**src/rtl/ag_ctrl_pkg.sv**
```systemverilog
// Shared state encoding and default timing constants for the hysteresis actuator controller.
package ag_ctrl_pkg;

   typedef enum logic [1:0] {
      ST_OFF     = 2'd0,
      ST_MIN_ON  = 2'd1,
      ST_ON      = 2'd2,
      ST_MIN_OFF = 2'd3
   } ch_state_e;

   localparam int unsigned DEF_NUM_CH      = 4;
   localparam int unsigned DEF_SENSOR_W    = 8;
   localparam int unsigned DEF_TIMER_W     = 24;
   localparam int unsigned DEF_MIN_ON_CYC  = 250000;
   localparam int unsigned DEF_MIN_OFF_CYC = 250000;
   localparam int unsigned DEF_MAX_ON_CYC  = 15000000;

endpackage

```
**src/rtl/ag_channel_fsm.sv**
```systemverilog
// One actuator channel: demand compare, anti-short-cycle FSM, min/max timers and max-on fault.
// PFC_FAULT_STICKY_EN: fault stays latched until a fault_clr pulse while no switch-on demand.
module ag_channel_fsm
   import ag_ctrl_pkg::*;
#(
   parameter int unsigned SENSOR_W    = DEF_SENSOR_W,
   parameter int unsigned TIMER_W     = DEF_TIMER_W,
   parameter int unsigned MIN_ON_CYC  = DEF_MIN_ON_CYC,
   parameter int unsigned MIN_OFF_CYC = DEF_MIN_OFF_CYC,
   parameter int unsigned MAX_ON_CYC  = DEF_MAX_ON_CYC
) (
   input  logic                clk,
   input  logic                rst_n,
   input  logic                i_ena,
   input  logic [SENSOR_W-1:0] i_sample,
   input  logic [SENSOR_W-1:0] i_thr_on,
   input  logic [SENSOR_W-1:0] i_thr_off,
   input  logic                i_dir,
   input  logic                i_ch_en,
   input  logic                i_ovr,
   input  logic                i_fault_clr,
   output logic                o_act,
   output logic [1:0]          o_state,
   output logic                o_fault,
   output logic                o_cfg_err
);

   localparam logic [TIMER_W-1:0] TMR_MAX      = '1;
   localparam logic [TIMER_W-1:0] MIN_ON_LAST  = TIMER_W'(MIN_ON_CYC - 1);
   localparam logic [TIMER_W-1:0] MIN_OFF_LAST = TIMER_W'(MIN_OFF_CYC - 1);
   localparam logic [TIMER_W-1:0] MAX_ON_T     = TIMER_W'(MAX_ON_CYC);

   ch_state_e          r_state, w_state_nxt;
   logic [TIMER_W-1:0] r_timer, w_timer_nxt, w_timer_inc;
   logic [TIMER_W-1:0] r_on_cnt, w_on_cnt_nxt, w_on_inc;
   logic               r_fault, w_fault_nxt;
   logic               r_cfg_err, w_cfg_err_nxt;
   logic               r_act, w_act_nxt;
   logic               w_on_req, w_off_req, w_force_off, w_allowed, w_max_hit, w_clr_ok;

   // Demand decode; direction selects which side of the band asks for actuation.
   always_comb begin
      if (i_dir) begin
         w_on_req      = (i_sample <= i_thr_on);
         w_off_req     = (i_sample >= i_thr_off);
         w_cfg_err_nxt = !(i_thr_on < i_thr_off);
      end else begin
         w_on_req      = (i_sample >= i_thr_on);
         w_off_req     = (i_sample <= i_thr_off);
         w_cfg_err_nxt = !(i_thr_on > i_thr_off);
      end
   end

   assign w_timer_inc = (r_timer == TMR_MAX) ? r_timer : r_timer + TIMER_W'(1);
   assign w_on_inc    = (r_on_cnt == TMR_MAX) ? r_on_cnt : r_on_cnt + TIMER_W'(1);
   assign w_force_off = !i_ch_en || i_ovr || r_cfg_err;
   assign w_allowed   = !w_force_off && !r_fault;

`ifdef PFC_FAULT_STICKY_EN
   assign w_clr_ok = i_fault_clr;
`else
   logic w_unused_fault_clr;
   assign w_unused_fault_clr = i_fault_clr;
   assign w_clr_ok = 1'b1;
`endif

   always_comb begin
      w_state_nxt  = r_state;
      w_timer_nxt  = r_timer;
      w_on_cnt_nxt = r_on_cnt;
      w_fault_nxt  = r_fault;
      w_max_hit    = 1'b0;
      case (r_state)
         ST_OFF: begin
            if (w_on_req && w_allowed) begin
               w_state_nxt  = ST_MIN_ON;
               w_timer_nxt  = '0;
               w_on_cnt_nxt = '0;
            end
         end
         ST_MIN_ON, ST_ON: begin
            w_on_cnt_nxt = w_on_inc;
            w_max_hit    = (w_on_inc >= MAX_ON_T);
            if (r_state == ST_MIN_ON) w_timer_nxt = w_timer_inc;
            // Force-off and max-on pre-empt the minimum on time; off demand only counts in ON.
            if (w_max_hit || w_force_off || ((r_state == ST_ON) && w_off_req)) begin
               w_state_nxt  = ST_MIN_OFF;
               w_timer_nxt  = '0;
               w_on_cnt_nxt = '0;
            end else if ((r_state == ST_MIN_ON) && (r_timer == MIN_ON_LAST)) begin
               w_state_nxt = ST_ON;
            end
         end
         ST_MIN_OFF: begin
            w_timer_nxt = w_timer_inc;
            if (r_timer == MIN_OFF_LAST) w_state_nxt = ST_OFF;
         end
         default: w_state_nxt = ST_OFF;
      endcase
      if (w_max_hit) w_fault_nxt = 1'b1;
      else if (r_fault && !w_on_req && w_clr_ok) w_fault_nxt = 1'b0;
      w_act_nxt = (w_state_nxt == ST_MIN_ON) || (w_state_nxt == ST_ON);
   end

   always_ff @(posedge clk or negedge rst_n) begin
      if (!rst_n) begin
         r_state   <= ST_OFF;
         r_timer   <= '0;
         r_on_cnt  <= '0;
         r_fault   <= 1'b0;
         r_cfg_err <= 1'b0;
         r_act     <= 1'b0;
      end else if (i_ena) begin
         r_state   <= w_state_nxt;
         r_timer   <= w_timer_nxt;
         r_on_cnt  <= w_on_cnt_nxt;
         r_fault   <= w_fault_nxt;
         r_cfg_err <= w_cfg_err_nxt;
         r_act     <= w_act_nxt;
      end
   end

   assign o_act     = r_act;
   assign o_state   = r_state;
   assign o_fault   = r_fault;
   assign o_cfg_err = r_cfg_err;

endmodule

```
**src/rtl/ag_hysteresis_ctrl.sv**
```systemverilog
// N-channel hysteresis actuator controller: sample capture, override register, per-channel FSMs.
// PFC_FAULT_STICKY_EN selects latched max-on faults cleared by fault_clr.
module ag_hysteresis_ctrl
   import ag_ctrl_pkg::*;
#(
   parameter int unsigned NUM_CH      = DEF_NUM_CH,
   parameter int unsigned SENSOR_W    = DEF_SENSOR_W,
   parameter int unsigned TIMER_W     = DEF_TIMER_W,
   parameter int unsigned MIN_ON_CYC  = DEF_MIN_ON_CYC,
   parameter int unsigned MIN_OFF_CYC = DEF_MIN_OFF_CYC,
   parameter int unsigned MAX_ON_CYC  = DEF_MAX_ON_CYC
) (
   input  logic                         clk,
   input  logic                         rst_n,
   input  logic                         ena,
   input  logic [NUM_CH*SENSOR_W-1:0]   sensor_in,
   input  logic                         sensor_valid,
   input  logic [NUM_CH*SENSOR_W-1:0]   thr_on,
   input  logic [NUM_CH*SENSOR_W-1:0]   thr_off,
   input  logic [NUM_CH-1:0]            dir,
   input  logic [NUM_CH-1:0]            ch_enable,
   input  logic                         cmd_override,
   input  logic                         fault_clr,
   output logic [NUM_CH-1:0]            actuator_out,
   output logic [2*NUM_CH-1:0]          ch_state,
   output logic [NUM_CH-1:0]            fault,
   output logic [NUM_CH-1:0]            cfg_err,
   output logic                         fault_any
);

   logic [NUM_CH*SENSOR_W-1:0] r_sample;
   logic                       r_ovr;

   // Sample hold and one-cycle override register.
   always_ff @(posedge clk or negedge rst_n) begin
      if (!rst_n) begin
         r_sample <= '0;
         r_ovr    <= 1'b0;
      end else if (ena) begin
         if (sensor_valid) r_sample <= sensor_in;
         r_ovr <= cmd_override;
      end
   end

   for (genvar i = 0; i < NUM_CH; i++) begin : g_ch
      ag_channel_fsm #(
         .SENSOR_W   (SENSOR_W),
         .TIMER_W    (TIMER_W),
         .MIN_ON_CYC (MIN_ON_CYC),
         .MIN_OFF_CYC(MIN_OFF_CYC),
         .MAX_ON_CYC (MAX_ON_CYC)
      ) u_ch (
         .clk        (clk),
         .rst_n      (rst_n),
         .i_ena      (ena),
         .i_sample   (r_sample[i*SENSOR_W +: SENSOR_W]),
         .i_thr_on   (thr_on[i*SENSOR_W +: SENSOR_W]),
         .i_thr_off  (thr_off[i*SENSOR_W +: SENSOR_W]),
         .i_dir      (dir[i]),
         .i_ch_en    (ch_enable[i]),
         .i_ovr      (r_ovr),
         .i_fault_clr(fault_clr),
         .o_act      (actuator_out[i]),
         .o_state    (ch_state[2*i +: 2]),
         .o_fault    (fault[i]),
         .o_cfg_err  (cfg_err[i])
      );
   end

   assign fault_any = |(fault | cfg_err);

endmodule

```
**config.mk**
```make
export PLATFORM = asap7
export DESIGN_NAME = ag_hysteresis_ctrl
export DESIGN_NICKNAME = d
export VERILOG_FILES = /design/src/rtl/ag_ctrl_pkg.sv /design/src/rtl/ag_channel_fsm.sv /design/src/rtl/ag_hysteresis_ctrl.sv
export SDC_FILE = /design/constraint.sdc
export NUM_CORES = 1
export LEC_CHECK = 0
export ABC_AREA = 1
export BUFFER_PORTS_ARGS = -buffer_cell BUFx2_ASAP7_75t_R
export CAP_MARGIN = 0
export CELL_PAD_IN_SITES_DETAIL_PLACEMENT = 1
export CELL_PAD_IN_SITES_GLOBAL_PLACEMENT = 1
export CORE_MARGIN = 1.2
export CORE_UTILIZATION = 45
export CORNER = TC
export CTS_CLUSTER_SIZE = 20
export DETAILED_ROUTE_END_ITERATION = 10
export PLACE_DENSITY_LB_ADDON = 0.25
export SYNTH_ARGS = -nofsm -noshare
export SYNTH_HDL_FRONTEND = slang
export SYNTH_HIERARCHICAL = 1
export SYNTH_MINIMUM_KEEP_SIZE = 0
export SYNTH_SLANG_ARGS = --single-unit
```
**constraint.sdc**
```tcl
# times in ps, capacitances in fF
create_clock -name clk -period 415 [get_ports clk]
set_input_delay 20.75 -clock clk [delete_from_list [all_inputs] [get_ports clk]]
set_output_delay 20.75 -clock clk [all_outputs]
set_load 3 [all_outputs]
```
**asap7_excerpts/config.mk**
```make
# From asap7/config.mk (excerpt)
# A value set with ?= is a default, which the design's own settings replace.
export DONT_USE_CELLS          = *x1p*_ASAP7* *xp*_ASAP7*
export DONT_USE_CELLS          += SDF* ICG*
export IO_PLACER_H             ?= M4
export IO_PLACER_V             ?= M5
export PLACE_DENSITY ?= 0.60
export MIN_ROUTING_LAYER       ?= M2
export MIN_CLK_ROUTING_LAYER   ?= M4
export MAX_ROUTING_LAYER       ?= M7
```
**asap7_excerpts/tech.lef**
```lef
# From asap7/lef/asap7_tech_1x_201209.lef (excerpt)
LAYER M1
  TYPE ROUTING ;
  DIRECTION VERTICAL ;
  PITCH 0.036 ;
  WIDTH 0.018 ;
END M1
LAYER M2
  TYPE ROUTING ;
  DIRECTION HORIZONTAL ;
  WIDTH 0.018 ;
  PITCH 0.045 0.036 ;
END M2
LAYER M3
  TYPE ROUTING ;
  DIRECTION VERTICAL ;
  PITCH 0.036 ;
  WIDTH 0.018 ;
END M3
LAYER M4
  TYPE ROUTING ;
  DIRECTION HORIZONTAL ;
  PITCH 0.048 ;
  WIDTH 0.024 ;
END M4
LAYER M5
  TYPE ROUTING ;
  DIRECTION VERTICAL ;
  PITCH 0.048 ;
  WIDTH 0.024 ;
END M5
LAYER M6
  TYPE ROUTING ;
  DIRECTION HORIZONTAL ;
  PITCH 0.064 ;
  WIDTH 0.032 ;
END M6
LAYER M7
  TYPE ROUTING ;
  DIRECTION VERTICAL ;
  PITCH 0.064 ;
  WIDTH 0.032 ;
  TYPE ROUTING ;
  DIRECTION VERTICAL ;
END M7
# From asap7/lef/asap7sc7p5t_28_R_1x_220121a.lef (excerpt)
SITE asap7sc7p5t
  CLASS CORE ;
  SIZE 0.054 BY 0.270 ;
END asap7sc7p5t
```
**asap7_excerpts/setRC.tcl**
```tcl
# From asap7/setRC.tcl (excerpt)
# kohm/um and fF/um, for estimates until the routed wires are extracted.
set_layer_rc -layer M2 -resistance 4.62311E-02 -capacitance 1.84542E-01
set_layer_rc -layer M3 -resistance 3.63251E-02 -capacitance 1.53955E-01
set_layer_rc -layer M4 -resistance 2.03083E-02 -capacitance 1.89434E-01
set_layer_rc -layer M5 -resistance 1.93005E-02 -capacitance 1.71593E-01
set_layer_rc -layer M6 -resistance 1.18619E-02 -capacitance 1.76146E-01
set_layer_rc -layer M7 -resistance 1.25311E-02 -capacitance 1.47030E-01
set_wire_rc -signal -resistance 3.23151E-02 -capacitance 1.73323E-01
set_wire_rc -clock -resistance 5.13971E-02 -capacitance 1.44549E-01
```
**asap7_excerpts/cells.lib**
```liberty
/* An excerpt, not the whole library; the values are those that the flow read. Cells: for some kinds
   of gate, the type with the most total area after synthesis of the first run. It also covers part
   of the worst setup path after layout of the first run. Some of that path's arcs have their delay
   table, with only the index points near the path's slews and loads. Of an arc's conditions, only
   those that set its delay on the path are kept. The other tables are samples, cut to their first
   index points. All files have the units and conditions of the first. Everything else is left out.
   */
/* asap7/lib/NLDM/asap7sc7p5t_AO_RVT_TT_nldm_211120.lib.gz */
library (asap7sc7p5t_AO_RVT_TT_nldm_211120) {
  delay_model : table_lookup;
  capacitive_load_unit (1,ff);
  leakage_power_unit : "1pW";
  time_unit : "1ps";
  voltage_unit : "1V";
  nom_temperature : 25;
  nom_voltage : 0.7;
  operating_conditions (PVT_0P7V_25C) {
    process : 1;
    temperature : 25;
    voltage : 0.7;
  }
  lu_table_template (delay_template_7x7_x1) {
    variable_1 : input_net_transition;
    variable_2 : total_output_net_capacitance;
  }
  cell (AOI21x1_ASAP7_75t_R) {
    area : 0.11664;
    pin (Y) {
      direction : output;
      function : "(!A1 * !B) + (!A2 * !B)";
      timing () {
        related_pin : "B";
        timing_sense : negative_unate;
        timing_type : combinational;
        when : "(A1 * !A2)";
        cell_rise (delay_template_7x7_x1) {
          index_1 ("20, 40, 80");
          index_2 ("1.44, 2.88, 5.76");
          values ( \
            "17.9231, 23.5692, 34.8207", \
            "23.2923, 30.0869, 41.5055", \
            "30.3837, 39.5375, 54.1464" \
          );
        }
      }
    }
    pin (A1) {
      direction : input;
      capacitance : 1.11252;
      rise_capacitance : 1.09883;
      fall_capacitance : 1.11252;
    }
    pin (A2) {
      direction : input;
      capacitance : 0.963289;
      rise_capacitance : 0.963289;
      fall_capacitance : 0.962465;
    }
    pin (B) {
      direction : input;
      capacitance : 1.13437;
      rise_capacitance : 1.13437;
      fall_capacitance : 1.1324;
    }
  }
}
/* asap7/lib/NLDM/asap7sc7p5t_INVBUF_RVT_TT_nldm_220122.lib.gz */
library (asap7sc7p5t_INVBUF_RVT_TT_nldm_211120) {
  lu_table_template (delay_template_7x7_x1) {
    variable_1 : input_net_transition;
    variable_2 : total_output_net_capacitance;
  }
  cell (INVx5_ASAP7_75t_R) {
    area : 0.10206;
    pin (Y) {
      direction : output;
      function : "!A";
      timing () {
        related_pin : "A";
        timing_sense : negative_unate;
        timing_type : combinational;
        cell_fall (delay_template_7x7_x1) {
          index_1 ("20, 40, 80, 160");
          index_2 ("5.76, 11.52, 23.04");
          values ( \
            "11.9048, 16.3926, 24.0205", \
            "15.7942, 21.9666, 31.1393", \
            "20.7386, 29.2722, 41.9583", \
            "27.2404, 38.8749, 56.4584" \
          );
        }
      }
    }
    pin (A) {
      direction : input;
      capacitance : 2.90749;
      rise_capacitance : 2.90695;
      fall_capacitance : 2.90749;
    }
  }
}
/* asap7/lib/NLDM/asap7sc7p5t_OA_RVT_TT_nldm_211120.lib.gz */
library (asap7sc7p5t_OA_RVT_TT_nldm_211120) {
  lu_table_template (delay_template_7x7_x1) {
    variable_1 : input_net_transition;
    variable_2 : total_output_net_capacitance;
  }
  power_lut_template (power_template_7x7_x1) {
    variable_1 : input_transition_time;
    variable_2 : total_output_net_capacitance;
  }
  cell (OAI21x1_ASAP7_75t_R) {
    area : 0.11664;
    leakage_power () {
      value : 140.085;
    }
    pin (Y) {
      direction : output;
      function : "(!A1 * !A2) + (!B)";
      timing () {
        related_pin : "B";
        timing_sense : negative_unate;
        timing_type : combinational;
        when : "(!A1 * A2)";
        cell_fall (delay_template_7x7_x1) {
          index_1 ("20, 40");
          index_2 ("1.44, 2.88");
          values ( \
            "15.0063, 19.373", \
            "19.4435, 25.0625" \
          );
        }
      }
      internal_power () {
        related_pin : "B";
        when : "(!A1 * A2)";
        rise_power (power_template_7x7_x1) {
          index_1 ("5, 10, 20");
          index_2 ("0.72, 1.44");
          values ( \
            "0.340016, 0.343668", \
            "0.330112, 0.336726", \
            "0.325808, 0.327741" \
          );
        }
      }
    }
    pin (A1) {
      direction : input;
      capacitance : 1.1124;
      rise_capacitance : 1.1124;
      fall_capacitance : 1.09705;
    }
    pin (A2) {
      direction : input;
      capacitance : 0.952497;
      rise_capacitance : 0.952497;
      fall_capacitance : 0.952422;
    }
    pin (B) {
      direction : input;
      capacitance : 1.25069;
      rise_capacitance : 1.24855;
      fall_capacitance : 1.25069;
    }
  }
}
/* asap7/lib/NLDM/asap7sc7p5t_SEQ_RVT_TT_nldm_220123.lib */
library (asap7sc7p5t_SEQ_RVT_TT_nldm_220123) {
  lu_table_template (delay_template_7x7) {
    variable_1 : input_net_transition;
    variable_2 : total_output_net_capacitance;
  }
  power_lut_template (passive_power_template_7x1) {
    variable_1 : input_transition_time;
  }
  cell (DFFASRHQNx1_ASAP7_75t_R) {
    area : 0.37908;
    leakage_power () {
      value : 288.555;
    }
    pin (QN) {
      direction : output;
      function : "IQN";
      timing () {
        related_pin : "CLK";
        timing_sense : non_unate;
        timing_type : rising_edge;
        cell_rise (delay_template_7x7) {
          index_1 ("5, 10, 20, 40");
          index_2 ("1.44, 2.88, 5.76");
          values ( \
            "56.4726, 65.0016, 79.1087", \
            "58.1956, 66.7304, 80.8384", \
            "61.5683, 70.0939, 84.197", \
            "67.1315, 75.668, 89.7751" \
          );
        }
      }
    }
    pin (CLK) {
      direction : input;
      capacitance : 0.462899;
      rise_capacitance : 0.462899;
      fall_capacitance : 0.461096;
      internal_power () {
        when : "(!D * !RESETN * !SETN * !QN)";
        rise_power (passive_power_template_7x1) {
          index_1 ("5, 10");
          values ( \
            "0.267014, 0.264108" \
          );
        }
      }
    }
    pin (D) {
      direction : input;
      capacitance : 0.561679;
      rise_capacitance : 0.561679;
      fall_capacitance : 0.558755;
    }
    pin (RESETN) {
      direction : input;
      capacitance : 0.73979;
      rise_capacitance : 0.73979;
      fall_capacitance : 0.737324;
    }
    pin (SETN) {
      direction : input;
      capacitance : 1.07945;
      rise_capacitance : 1.07724;
      fall_capacitance : 1.07945;
    }
    ff (IQN,IQNN) {
      clear : "!SETN";
      clocked_on : "CLK";
      next_state : "!D";
      preset : "!RESETN";
    }
  }
}
/* asap7/lib/NLDM/asap7sc7p5t_SIMPLE_RVT_TT_nldm_211120.lib.gz */
library (asap7sc7p5t_SIMPLE_RVT_TT_nldm_211120) {
  lu_table_template (delay_template_7x7_x1) {
    variable_1 : input_net_transition;
    variable_2 : total_output_net_capacitance;
  }
  cell (NAND2x2_ASAP7_75t_R) {
    area : 0.1458;
    pin (Y) {
      direction : output;
      function : "(!A) + (!B)";
      timing () {
        related_pin : "B";
        timing_sense : negative_unate;
        timing_type : combinational;
        cell_fall (delay_template_7x7_x1) {
          index_1 ("40, 80");
          index_2 ("5.76, 11.52");
          values ( \
            "23.338, 32.9277", \
            "30.1308, 43.3229" \
          );
        }
      }
    }
    pin (A) {
      direction : input;
      capacitance : 1.92205;
      rise_capacitance : 1.92205;
      fall_capacitance : 1.84754;
    }
    pin (B) {
      direction : input;
      capacitance : 2.03952;
      rise_capacitance : 2.03814;
      fall_capacitance : 2.03952;
    }
  }
  cell (NOR2x1_ASAP7_75t_R) {
    area : 0.08748;
    leakage_power () {
      value : 82.0628;
    }
    pin (Y) {
      direction : output;
      function : "(!A * !B)";
    }
    pin (A) {
      direction : input;
      capacitance : 1.00136;
      rise_capacitance : 0.963743;
      fall_capacitance : 1.00136;
    }
    pin (B) {
      direction : input;
      capacitance : 1.01718;
      rise_capacitance : 1.01718;
      fall_capacitance : 1.01471;
    }
  }
  cell (NOR2x2_ASAP7_75t_R) {
    area : 0.1458;
    pin (Y) {
      direction : output;
      function : "(!A * !B)";
      timing () {
        related_pin : "B";
        timing_sense : negative_unate;
        timing_type : combinational;
        cell_rise (delay_template_7x7_x1) {
          index_1 ("5, 10, 20, 40");
          index_2 ("5.76, 11.52");
          values ( \
            "17.0118, 28.2723", \
            "18.6496, 29.9308", \
            "21.7877, 33.1574", \
            "27.949, 39.6375" \
          );
        }
      }
    }
    pin (A) {
      direction : input;
      capacitance : 1.93079;
      rise_capacitance : 1.86264;
      fall_capacitance : 1.93079;
    }
    pin (B) {
      direction : input;
      capacitance : 2.05083;
      rise_capacitance : 2.05083;
      fall_capacitance : 2.04352;
    }
  }
  cell (OR2x6_ASAP7_75t_R) {
    area : 0.17496;
    pin (Y) {
      direction : output;
      function : "(A) + (B)";
      timing () {
        related_pin : "B";
        timing_sense : positive_unate;
        timing_type : combinational;
        cell_fall (delay_template_7x7_x1) {
          index_1 ("10, 20, 40");
          index_2 ("2.88, 5.76");
          values ( \
            "27.1127, 29.956", \
            "29.7347, 32.5773", \
            "34.6605, 37.5154" \
          );
        }
      }
    }
    pin (A) {
      direction : input;
      capacitance : 1.01676;
      rise_capacitance : 1.01676;
      fall_capacitance : 1.01614;
    }
    pin (B) {
      direction : input;
      capacitance : 1.00292;
      rise_capacitance : 0.98079;
      fall_capacitance : 1.00292;
    }
  }
}
```
# The excerpt's cells in the synthesized netlist of the first run
[synth_cells_by_type] cell_type="DFFASRHQNx1" n=245 total_area_um2=92.875
[synth_cells_by_type] cell_type="OAI21x1" n=375 total_area_um2=43.740
[synth_cells_by_type] cell_type="NOR2x1" n=332 total_area_um2=29.043
[synth_cells_by_type] cell_type="AOI21x1" n=67 total_area_um2=7.815
[synth_cells_by_type] cell_type="NOR2x2" n=37 total_area_um2=5.395
[synth_cells_by_type] cell_type="NAND2x2" n=9 total_area_um2=1.312
[synth_cells_by_type] cell_type="OR2x6" n=3 total_area_um2=0.525
[synth_cells_by_type] cell_type="INVx5" n=3 total_area_um2=0.306
[synth_cells_by_type] cell_type="other types (37)" n=1471 total_area_um2=137.227
[synth_cells_by_type] cell_type="total" n=2542 total_area_um2=318.238

# Cell delays on the worst setup path of the routed design of the first run
# Extracted parasitics: loads include the wires, and delays are computed at the effective capacitance, not at the whole load.
[layout_path_start] path_type="reg-to-reg" launch_clk_at_ps=85.3
[layout_arcs] cell_type="DFFASRHQNx1" pins="CLK->QN" edges="rise->rise" wire_delay_in_ps=0.0 in_slew_ps=15.1 load_cap_fF=3.23 arc_delay_ps=70.0
[layout_arcs] cell_type="NOR2x2" pins="B->Y" edges="rise->fall" wire_delay_in_ps=0.4 in_slew_ps=43.0 load_cap_fF=5.21 arc_delay_ps=25.4
[layout_arcs] cell_type="NAND2x2" pins="B->Y" edges="fall->rise" wire_delay_in_ps=0.7 in_slew_ps=29.5 load_cap_fF=7.52 arc_delay_ps=29.5
[layout_arcs] cell_type="NOR2x2" pins="B->Y" edges="rise->fall" wire_delay_in_ps=0.7 in_slew_ps=43.0 load_cap_fF=4.08 arc_delay_ps=23.0
[layout_arcs] cell_type="NAND3x2" pins="A->Y" edges="fall->rise" wire_delay_in_ps=0.2 in_slew_ps=25.2 load_cap_fF=7.07 arc_delay_ps=28.8
[layout_arcs] cell_type="INVx5" pins="A->Y" edges="rise->fall" wire_delay_in_ps=0.3 in_slew_ps=46.2 load_cap_fF=7.39 arc_delay_ps=18.1
[layout_arcs] cell_type="AOI21x1" pins="B->Y" edges="fall->rise" wire_delay_in_ps=0.8 in_slew_ps=21.9 load_cap_fF=1.71 arc_delay_ps=19.5
[layout_arcs] cell_type="NAND2x1" pins="B->Y" edges="rise->fall" wire_delay_in_ps=0.1 in_slew_ps=23.9 load_cap_fF=2.87 arc_delay_ps=18.5
[layout_arcs] cell_type="BUFx3" pins="A->Y" edges="fall->fall" wire_delay_in_ps=0.7 in_slew_ps=24.4 load_cap_fF=1.51 arc_delay_ps=23.4
[layout_arcs] cell_type="OAI21x1" pins="A1->Y" edges="fall->rise" wire_delay_in_ps=0.2 in_slew_ps=8.6 load_cap_fF=1.31 arc_delay_ps=13.7
[layout_arcs] cell_type="OAI21x1" pins="B->Y" edges="rise->fall" wire_delay_in_ps=0.1 in_slew_ps=20.0 load_cap_fF=1.90 arc_delay_ps=16.3
[layout_arcs] cell_type="OR2x6" pins="B->Y" edges="fall->fall" wire_delay_in_ps=0.2 in_slew_ps=19.1 load_cap_fF=4.36 arc_delay_ps=30.8
[layout_arcs] cell_type="NOR2x2" pins="B->Y" edges="fall->rise" wire_delay_in_ps=0.4 in_slew_ps=13.5 load_cap_fF=8.30 arc_delay_ps=24.0
[layout_arcs] cell_type="NAND2x2" pins="B->Y" edges="rise->fall" wire_delay_in_ps=0.5 in_slew_ps=43.0 load_cap_fF=7.29 arc_delay_ps=26.1
[layout_arcs] cell_type="BUFx6f" pins="A->Y" edges="fall->fall" wire_delay_in_ps=0.5 in_slew_ps=34.1 load_cap_fF=7.57 arc_delay_ps=28.0
[layout_arcs] cell_type="OAI22x1" pins="A1->Y" edges="fall->rise" wire_delay_in_ps=2.7 in_slew_ps=17.5 load_cap_fF=0.79 arc_delay_ps=13.6
[layout_path_end] t_arrival_ps=502.5 t_required_ps=475.5 setup_slack_ps=-27.0

==> results.cfg, run 1 <==
[routing]
wl_per_cell_um = 2.172
drc = 0
drtIter0Drc = 316
vias_per_cell = 6.941
antenna_left = 0
drt_pass1_iterations = 4
wl_mm = 7.890
via_count = 25210

[setup_path]
crit_type = flip-flop to flip-flop
cp-start-kind = flip-flop
required_ps = 476
worst-path-max-fanout = 6
end_kind = flip-flop
cp_data_arrival_time_ps = 503

[cts]
root_buffer = BUFx8
clk_path_buf_depth = 3
cts_sinks = 245
path_clk_slew_ps = 15
clk_latency_ps = 88
cts_tree = built
cts_buffers = 17
htree_levels = 1

[finish]
fillers = 5215
area_delta_synth_final_pct = 25.08
layout_commonest_cell = INVx1
final_nets = 3490
seq_area_sq_um = 92.87
final_util_pct = 57.32
mostFrequentLayoutCells = INVx1, OAI21x1, BUFx3
antennaDiodeCount = 0
multiInputGateArea_sq_um = 202.3
drive_gt1_share_pct = 34.05

[placed_design]
hpwl_mm = 5.724
port_buffers = 129
gp_congestion = 0.5666

[synthesis]
synthDistinctLibCells = 45
synth_comb_area_leader = simple AND/OR/NAND/NOR gates
async_flop_share_pct = 100.0
synthAdderAreaFrac_pct = 0.8247
synth_compound_area_share_pct = 25.58
synth_top_flop_cell = DFFASRHQNx1
yosys_warnings = 36
ys_seq_area_share_pct = 29.18
synthSimpleGateAreaFrac_pct = 29.53
syn_avg_cell_area_sq_um = 0.1252
ys_seq_elements = 245
synth_xor_area_share_pct = 6.606
syn_area_sq_um = 318.2
synthCells = 2542

[floorplanning]
initial_core_util_pct = 45.83
coreArea_sq_um = 694.4
die-area_sq_um = 840.6
die_h_um = 28.99
die_w_um = 28.99
row_count = 97
ios = 131

[pwr]
finalPower_mw = 1.935
leakage_nw = 358.0
p_per_area_nw_per_um2 = 4862
ir_drop_uv = 5188

[sta]
max_freq_ghz = 2.263
clock-skew-final_ps = 8.882
finalCriticalPeriod_ps = 442.0
hold_viol_final = 0
slew_headroom_pct = 24.52
setup_slack_ps = -26.97
timing.final.crit_share_pct = 106.5
worst_pin_slew_ps = 241.5
slew_viol_final = 0
setup_viol = 195
rsz0062_at_grt = yes

[run]
cap_violations = 0

[global_routing]
track_usage_pct = 11.06
grt_pass1_wl_mm = 12.46
grt_start_max_net_pins = 102
grt_pass1_vias = 25000
grt_overflow_total = 0

[min_path]
min_path_type = input pin to flip-flop

[outcome]
violations = setup timing
outcome = complete, but fails checks
flip-flops by register name, indices dropped and copies added, names as in the netlist:
register / cells
g_ch.u_ch/r_on_cnt: 96
g_ch.u_ch/r_timer: 96
r_sample: 32
g_ch.u_ch/o_state: 8
g_ch.u_ch/o_act: 4
g_ch.u_ch/o_cfg_err: 4
g_ch.u_ch/o_fault: 4
r_ovr: 1
layout make-up:
type / count / area share [%]
Inverter: 387 / 4.319
Multi-Input combinational cell: 1816 / 50.83
Timing Repair inverter: 1 / 0.01831
Tap cell: 243 / 1.780
Timing Repair Buffer: 667 / 15.41
Sequential cell: 245 / 23.33
Clock inverter: 2 / 0.04762
Tie cell: 245 / 2.692
Clock buffer: 26 / 1.575
per-stage QoR:
stage / hold slack, ps / instance area [sq um] / TNS, ps / setup WS (ps) / instances
after floorplan: -0.4127 / 330.3 / -5682 / -39.13 / 2782
after global placement: 43.27 / 368.3 / -2521 / -21.69 / 3400
after detailed placement: 41.88 / 368.3 / -3697 / -29.36 / 3400
after CTS: 0.1849 / 392.7 / -2041 / -16.64 / 3599
after global routing: 0.8030 / 398.0 / -6306 / -45.55 / 3632
final: 4.555 / 398.0 / -2725 / -26.97 / 3632
synth_stat cells, types with 12 or more instances:
| master | instances | share of area [%] |
|---|---|---|
| AND2x2 | 116 | 3.2 |
| AND3x1 | 67 | 1.8 |
| AND4x1 | 20 | 0.64 |
| AO21x1 | 93 | 2.6 |
| AOI21x1 | 67 | 2.5 |
| AOI22x1 | 16 | 0.73 |
| BUFx2 | 57 | 1.3 |
| BUFx6f | 24 | 1.1 |
| DFFASRHQNx1 | 245 | 29 |
| INVx1 | 383 | 5.3 |
| MAJx2 | 20 | 0.82 |
| NAND2x1 | 227 | 6.2 |
| NAND3x1 | 42 | 2.1 |
| NOR2x1 | 332 | 9.1 |
| NOR2x2 | 37 | 1.7 |
| NOR3x1 | 18 | 0.91 |
| OA211x2 | 12 | 0.44 |
| OA21x2 | 35 | 1.1 |
| OAI21x1 | 375 | 14 |
| OAI22x1 | 73 | 3.3 |
| OR2x2 | 40 | 1.1 |
| OR3x1 | 14 | 0.38 |
| OR4x1 | 21 | 0.67 |
| XNOR2x2 | 53 | 2.7 |
| XOR2x2 | 77 | 3.9 |
worst max-delay path: stages, from the launching register on:
cell	delay (ps)
DFFASRHQNx1	70
NOR2x2	25
NAND2x2	30
NOR2x2	23
NAND3x2	29
INVx5	18
AOI21x1	20
NAND2x1	18
BUFx3	23
OAI21x1	14
OAI21x1	16
OR2x6	31
NOR2x2	24
NAND2x2	26
BUFx6f	28
OAI22x1	14
final timing paths:
check / cells after the start / slack [ps] / endpoint / startpoint
worst max-delay path: 15 / -27 / g_ch[1].u_ch/r_on_cnt[6]$_DFFE_PN0P_ / g_ch[1].u_ch/r_on_cnt[0]$_DFFE_PN0P_
worst min-delay path: 5 / 5 / r_sample[16]$_DFFE_PN0P_ / sensor_in[16]
worst max register to register: 15 / -27 / g_ch[1].u_ch/r_on_cnt[6]$_DFFE_PN0P_ / g_ch[1].u_ch/r_on_cnt[0]$_DFFE_PN0P_
worst min register to register: 2 / 72 / r_sample[2]$_DFFE_PN0P_ / r_sample[2]$_DFFE_PN0P_
max in group asynchronous: 5 / 306 / g_ch[3].u_ch/r_on_cnt[12]$_DFFE_PN0P_ / rst_n
min in group asynchronous: 5 / 18 / g_ch[0].u_ch/r_on_cnt[22]$_DFFE_PN0P_ / rst_n
report_power, final:
part / internal, mW / switching (mW)
clock: 0.314 / 0.271
sequential: 0.490 / 0.0363
combinational: 0.331 / 0.493
total: 1.13 / 0.800
cells by family after synthesis:
logic type,Yosys count
AND/OR/NAND/NOR,968
AO/OA/AOI/OAI,694
buffers and inverters,479
flip-flops,245
XOR/XNOR,131
adder cells (fa/ha/maj),20
other,5
timing repair:
item	in CTS	in global routing
gates cloned	14	4
pin swaps	96	91
hold buffers	122	0
hold endpoints to repair	142	0
setup buffers	35	30
endpoints found under the setup margin	199	203
per-layer routing:
metal | global-route usage, % | wire length, um | part of all wire, % | vias up
M1 | - | - | - | 9703
M4 | 1.614 | 516 | 6.5 | 111
M5 | 1.203 | 133 | 1.7 | 0
M7 | 0 | 0 | 0 | -
M6 | 0 | 0 | 0 | 0
M2 | 24.99 | 2979 | 38 | 14450
M3 | 25.34 | 4260 | 54 | 941
Note: power is estimated with default switching activity, not from simulation.
==> inputs of run 2 (changes only) <==
--- a/config.mk
+++ b/config.mk
@@ -5,7 +5,6 @@
 export SDC_FILE = /design/constraint.sdc
 export NUM_CORES = 1
 export LEC_CHECK = 0
-export ABC_AREA = 1
 export BUFFER_PORTS_ARGS = -buffer_cell BUFx2_ASAP7_75t_R
 export CAP_MARGIN = 0
 export CELL_PAD_IN_SITES_DETAIL_PLACEMENT = 1
@@ -16,6 +15,7 @@
 export CTS_CLUSTER_SIZE = 20
 export DETAILED_ROUTE_END_ITERATION = 10
 export PLACE_DENSITY_LB_ADDON = 0.25
+export SLEW_MARGIN = 20
 export SYNTH_ARGS = -nofsm -noshare
 export SYNTH_HDL_FRONTEND = slang
 export SYNTH_HIERARCHICAL = 1
==> run 2 against run 1 <==
Against the previous run:
- the run still ends with setup timing unresolved
- maximum frequency down 0.51%
- cell count down 14%
- die area down 11%
- via count down 3.8%
- setup slack worse by 2.2 ps
- sequential share of layout area up 2.7 points
- first-iteration DRC count up 80%
- routed wire length down 1.4%
- synthesized cell count down 17%
- critical path type unchanged
==> results.cfg, run 2 <==
[outcome]
outcome = complete, but fails checks
violations = setup timing

[min_path]
holdPathEnd = g_ch[3].u_ch/o_cfg_err$_DFFE_PN0P_
hp-start = dir[3]
min_path_type = input pin to flip-flop
hold_depth = 5

[setup_path]
end_kind = flip-flop
cp_data_arrival_time_ps = 509
reg2reg_slack_ps = -29
cp-start-kind = flip-flop
crit_type = flip-flop to flip-flop
cpMaxStageDelayCell = DFFASRHQNx1
reg2reg_from = g_ch[1].u_ch/r_on_cnt[1]$_DFFE_PN0P_
required_ps = 479
worst-path-max-fanout = 17
worst_path_largest_cell_delay_ps = 61
ff2ff_path_depth = 12
worstPathCellList = OR4x1 -> OR3x1 -> BUFx3 -> OR4x1 -> AO21x1 -> OR2x2 -> AOI21x1 -> OR3x1 -> BUFx6f -> BUFx6f -> AO31x2 -> AND3x1
r2r_end = g_ch[1].u_ch/r_timer[12]$_DFFE_PN0P_

[sta]
timing.final.crit_share_pct = 107.0
setup_viol = 184
worst_pin_slew_ps = 195.1
hold_slack_ps = 6.292
rsz0062_at_grt = yes
slew_viol_final = 0
finalCriticalPeriod_ps = 444.2
clock-skew-final_ps = 9.625
setup_slack_ps = -29.22
max_freq_ghz = 2.251
slew_headroom_pct = 39.03
hold_viol_final = 0

[placed_design]
dpl_cell_area_sq_um = 328.3
place_ws_ps = -36.37
hpwl_mm = 5.614
port_buffers = 129
gp_congestion = 0.5772

[global_routing]
grt_pass1_wl_mm = 12.13
grt_start_max_net_pins = 73
track_usage_pct = 12.05
grt_pass1_vias = 23220
grt_overflow_total = 0

[cts]
clk_path_buf_depth = 3
htree_levels = 1
cts_buffers = 17
root_buffer = BUFx8
cts_tree = built
clk_latency_ps = 89
cts_sinks = 245
path_clk_slew_ps = 15

[pwr]
ir_drop_uv = 2889
p_per_area_nw_per_um2 = 5501
finalPower_mw = 1.966
clkPwrFrac_pct = 31.6
seqPwrFrac_pct = 32.5
combPwrFrac_pct = 35.9
p_sw_uw = 676.7
switching_share_pct = 34.42
internal_power_mw = 1.289
leakage_nw = 323.4

[floorplanning]
die-area_sq_um = 748.8
ios = 131
die_h_um = 27.36
row_count = 91
die_w_um = 27.36
coreArea_sq_um = 611.6
initial_core_util_pct = 45.85

[finish]
antennaDiodeCount = 0
final_nets = 3054
area_delta_synth_final_pct = 27.44
layout_commonest_cell = BUFx3
final_util_pct = 58.43
final_area_sq_um = 357.4
fillers = 4477
reg_top3 = g_ch.u_ch/r_on_cnt: 96 flops, g_ch.u_ch/r_timer: 96 flops, r_sample: 32 flops
mostFrequentLayoutCells = BUFx3, INVx1, BUFx2
drive_gt1_share_pct = 39.37

[synthesis]
yosys_warnings = 36
async_flop_share_pct = 100.0
ys_seq_area_share_pct = 33.12
synthCells = 2107
ys_seq_elements = 245
yosys.area.top_type = DFFASRHQNx1
synth_top_flop_cell = DFFASRHQNx1
synthMostInstantiatedCell = INVx1
synth_common_cells = INVx1, DFFASRHQNx1, AO21x1, OR3x1, NAND2x1
synthDistinctLibCells = 49
synthTopCellsByArea = DFFASRHQNx1, INVx1, AO21x1
synth_top_cell_area_share_pct = 33.12
syn_area_sq_um = 280.4
syn_avg_cell_area_sq_um = 0.1331

[routing]
m4_length_um = 678
wl_per_cell_um = 2.481
wl_m3_mm = 4.109
via_count = 24240
antenna_left = 0
drc = 0
vias_per_cell = 7.730
drt_pass1_iterations = 4
wirelength_m2_mm = 2.850
drtIter0Drc = 570
wl_mm = 7.780

[run]
cap_violations = 0
[run 2: cell types whose count changed after synthesis, sizes merged, moves of 50 or more]
| cell | delta |
|---|---|
| OR4 | +67 |
| AO21 | +104 |
| NAND2 | -141 |
| AND2 | -67 |
| OAI22 | -55 |
| AND3 | +50 |
| OR3 | +92 |
| OAI21 | -318 |
| INV | -56 |
| NOR2 | -309 |
[run 2: kinds of logic after synthesis]
kind of cell / share of synthesized area, %
AOI/OAI and AO/OA: 27.82
xor gates and xnor gates: 4.580
adders and majority gates: 1.310
buffers and inverters: 8.375
DFF: 33.12
other: 0.07798
and+or+nand+nor: 24.72
[run 2: how the worst max path moves through the flow]
| stage | from | to | slack (ps) | depth (start not counted) |
|---|---|---|---|---|
| 4_1_cts | g_ch[0].u_ch/r_on_cnt[0]$_DFFE_PN0P_ | g_ch[0].u_ch/r_on_cnt[16]$_DFFE_PN0P_ | -21 | 11 |
| 3_3_place_gp | g_ch[0].u_ch/r_on_cnt[2]$_DFFE_PN0P_ | g_ch[0].u_ch/r_timer[14]$_DFFE_PN0P_ | -25 | 10 |
| 5_1_grt | g_ch[1].u_ch/r_on_cnt[1]$_DFFE_PN0P_ | g_ch[1].u_ch/r_timer[12]$_DFFE_PN0P_ | -37 | 12 |
| 3_5_place_dp | g_ch[0].u_ch/r_on_cnt[2]$_DFFE_PN0P_ | g_ch[0].u_ch/r_timer[11]$_DFFE_PN0P_ | -36 | 10 |
| 6_report | g_ch[1].u_ch/r_on_cnt[1]$_DFFE_PN0P_ | g_ch[1].u_ch/r_timer[12]$_DFFE_PN0P_ | -29 | 12 |
| 2_1_floorplan | g_ch[3].u_ch/r_on_cnt[0]$_DFFE_PN0P_ | g_ch[3].u_ch/r_timer[23]$_DFFE_PN0P_ | -54 | 12 |
[run 2: critical path, delay by kind of cell (launching register included)]
kind / cells / cell delay (ps)
buffers and inverters: 3 / 72
DFF: 1 / 61
and+or+nand+nor: 6 / 213
AOI/OAI and AO/OA: 3 / 66
[run 2: per-layer routing]
layer  track usage [%]  share of wire, %  up-vias
M1                   -                 -     8989
M2               27.48                37    13800
M3               26.92                53     1307
M4               2.141               8.7      141
M5               1.525               1.8        0
M6                   0                 0        0
M7                   0                 0        -
[run 2: cell type report]
| type | instances | area, sq um | area share [%] |
|---|---|---|---|
| Clock buffer | 28 | 7.013 | 1.962 |
| Tie cell | 245 | 10.72 | 2.998 |
| Sequential cell | 245 | 92.87 | 25.99 |
| Tap cell | 182 | 5.307 | 1.485 |
| Multi-Input combinational cell | 1441 | 167.5 | 46.87 |
| Timing Repair Buffer | 663 | 59.31 | 16.59 |
| Clock inverter | 1 | 0.1458 | 0.04079 |
| Inverter | 331 | 14.52 | 4.063 |
[run 2: per-stage QoR]
step,std cells,TNS (ps)
2_1_floorplan,2347,-3545
3_3_place_gp,2903,-1347
3_5_place_dp,2903,-2515
4_1_cts,3120,-1840
5_1_grt,3136,-4435
6_report,3136,-2856
[run 2: repair_timing]
item / CTS / global route
endpoints found under the setup margin: 179 / 196
hold buffers: 122 / 1
endpoints found under the hold margin: 110 / 3
pin swaps: 96 / 60
setup buffers: 52 / 13
cloned: 14 / 2
[run 2: power by group through the flow]
stage                     registers [mW]  logic [mW]  clock network [mW]
after global placement             0.647       0.633                   0
after CTS                          0.638       0.693               0.625
after detailed placement           0.648       0.647                   0
after floorplan                    0.651       0.464                   0
after global routing               0.643       0.737               0.646
final                              0.639       0.705               0.622
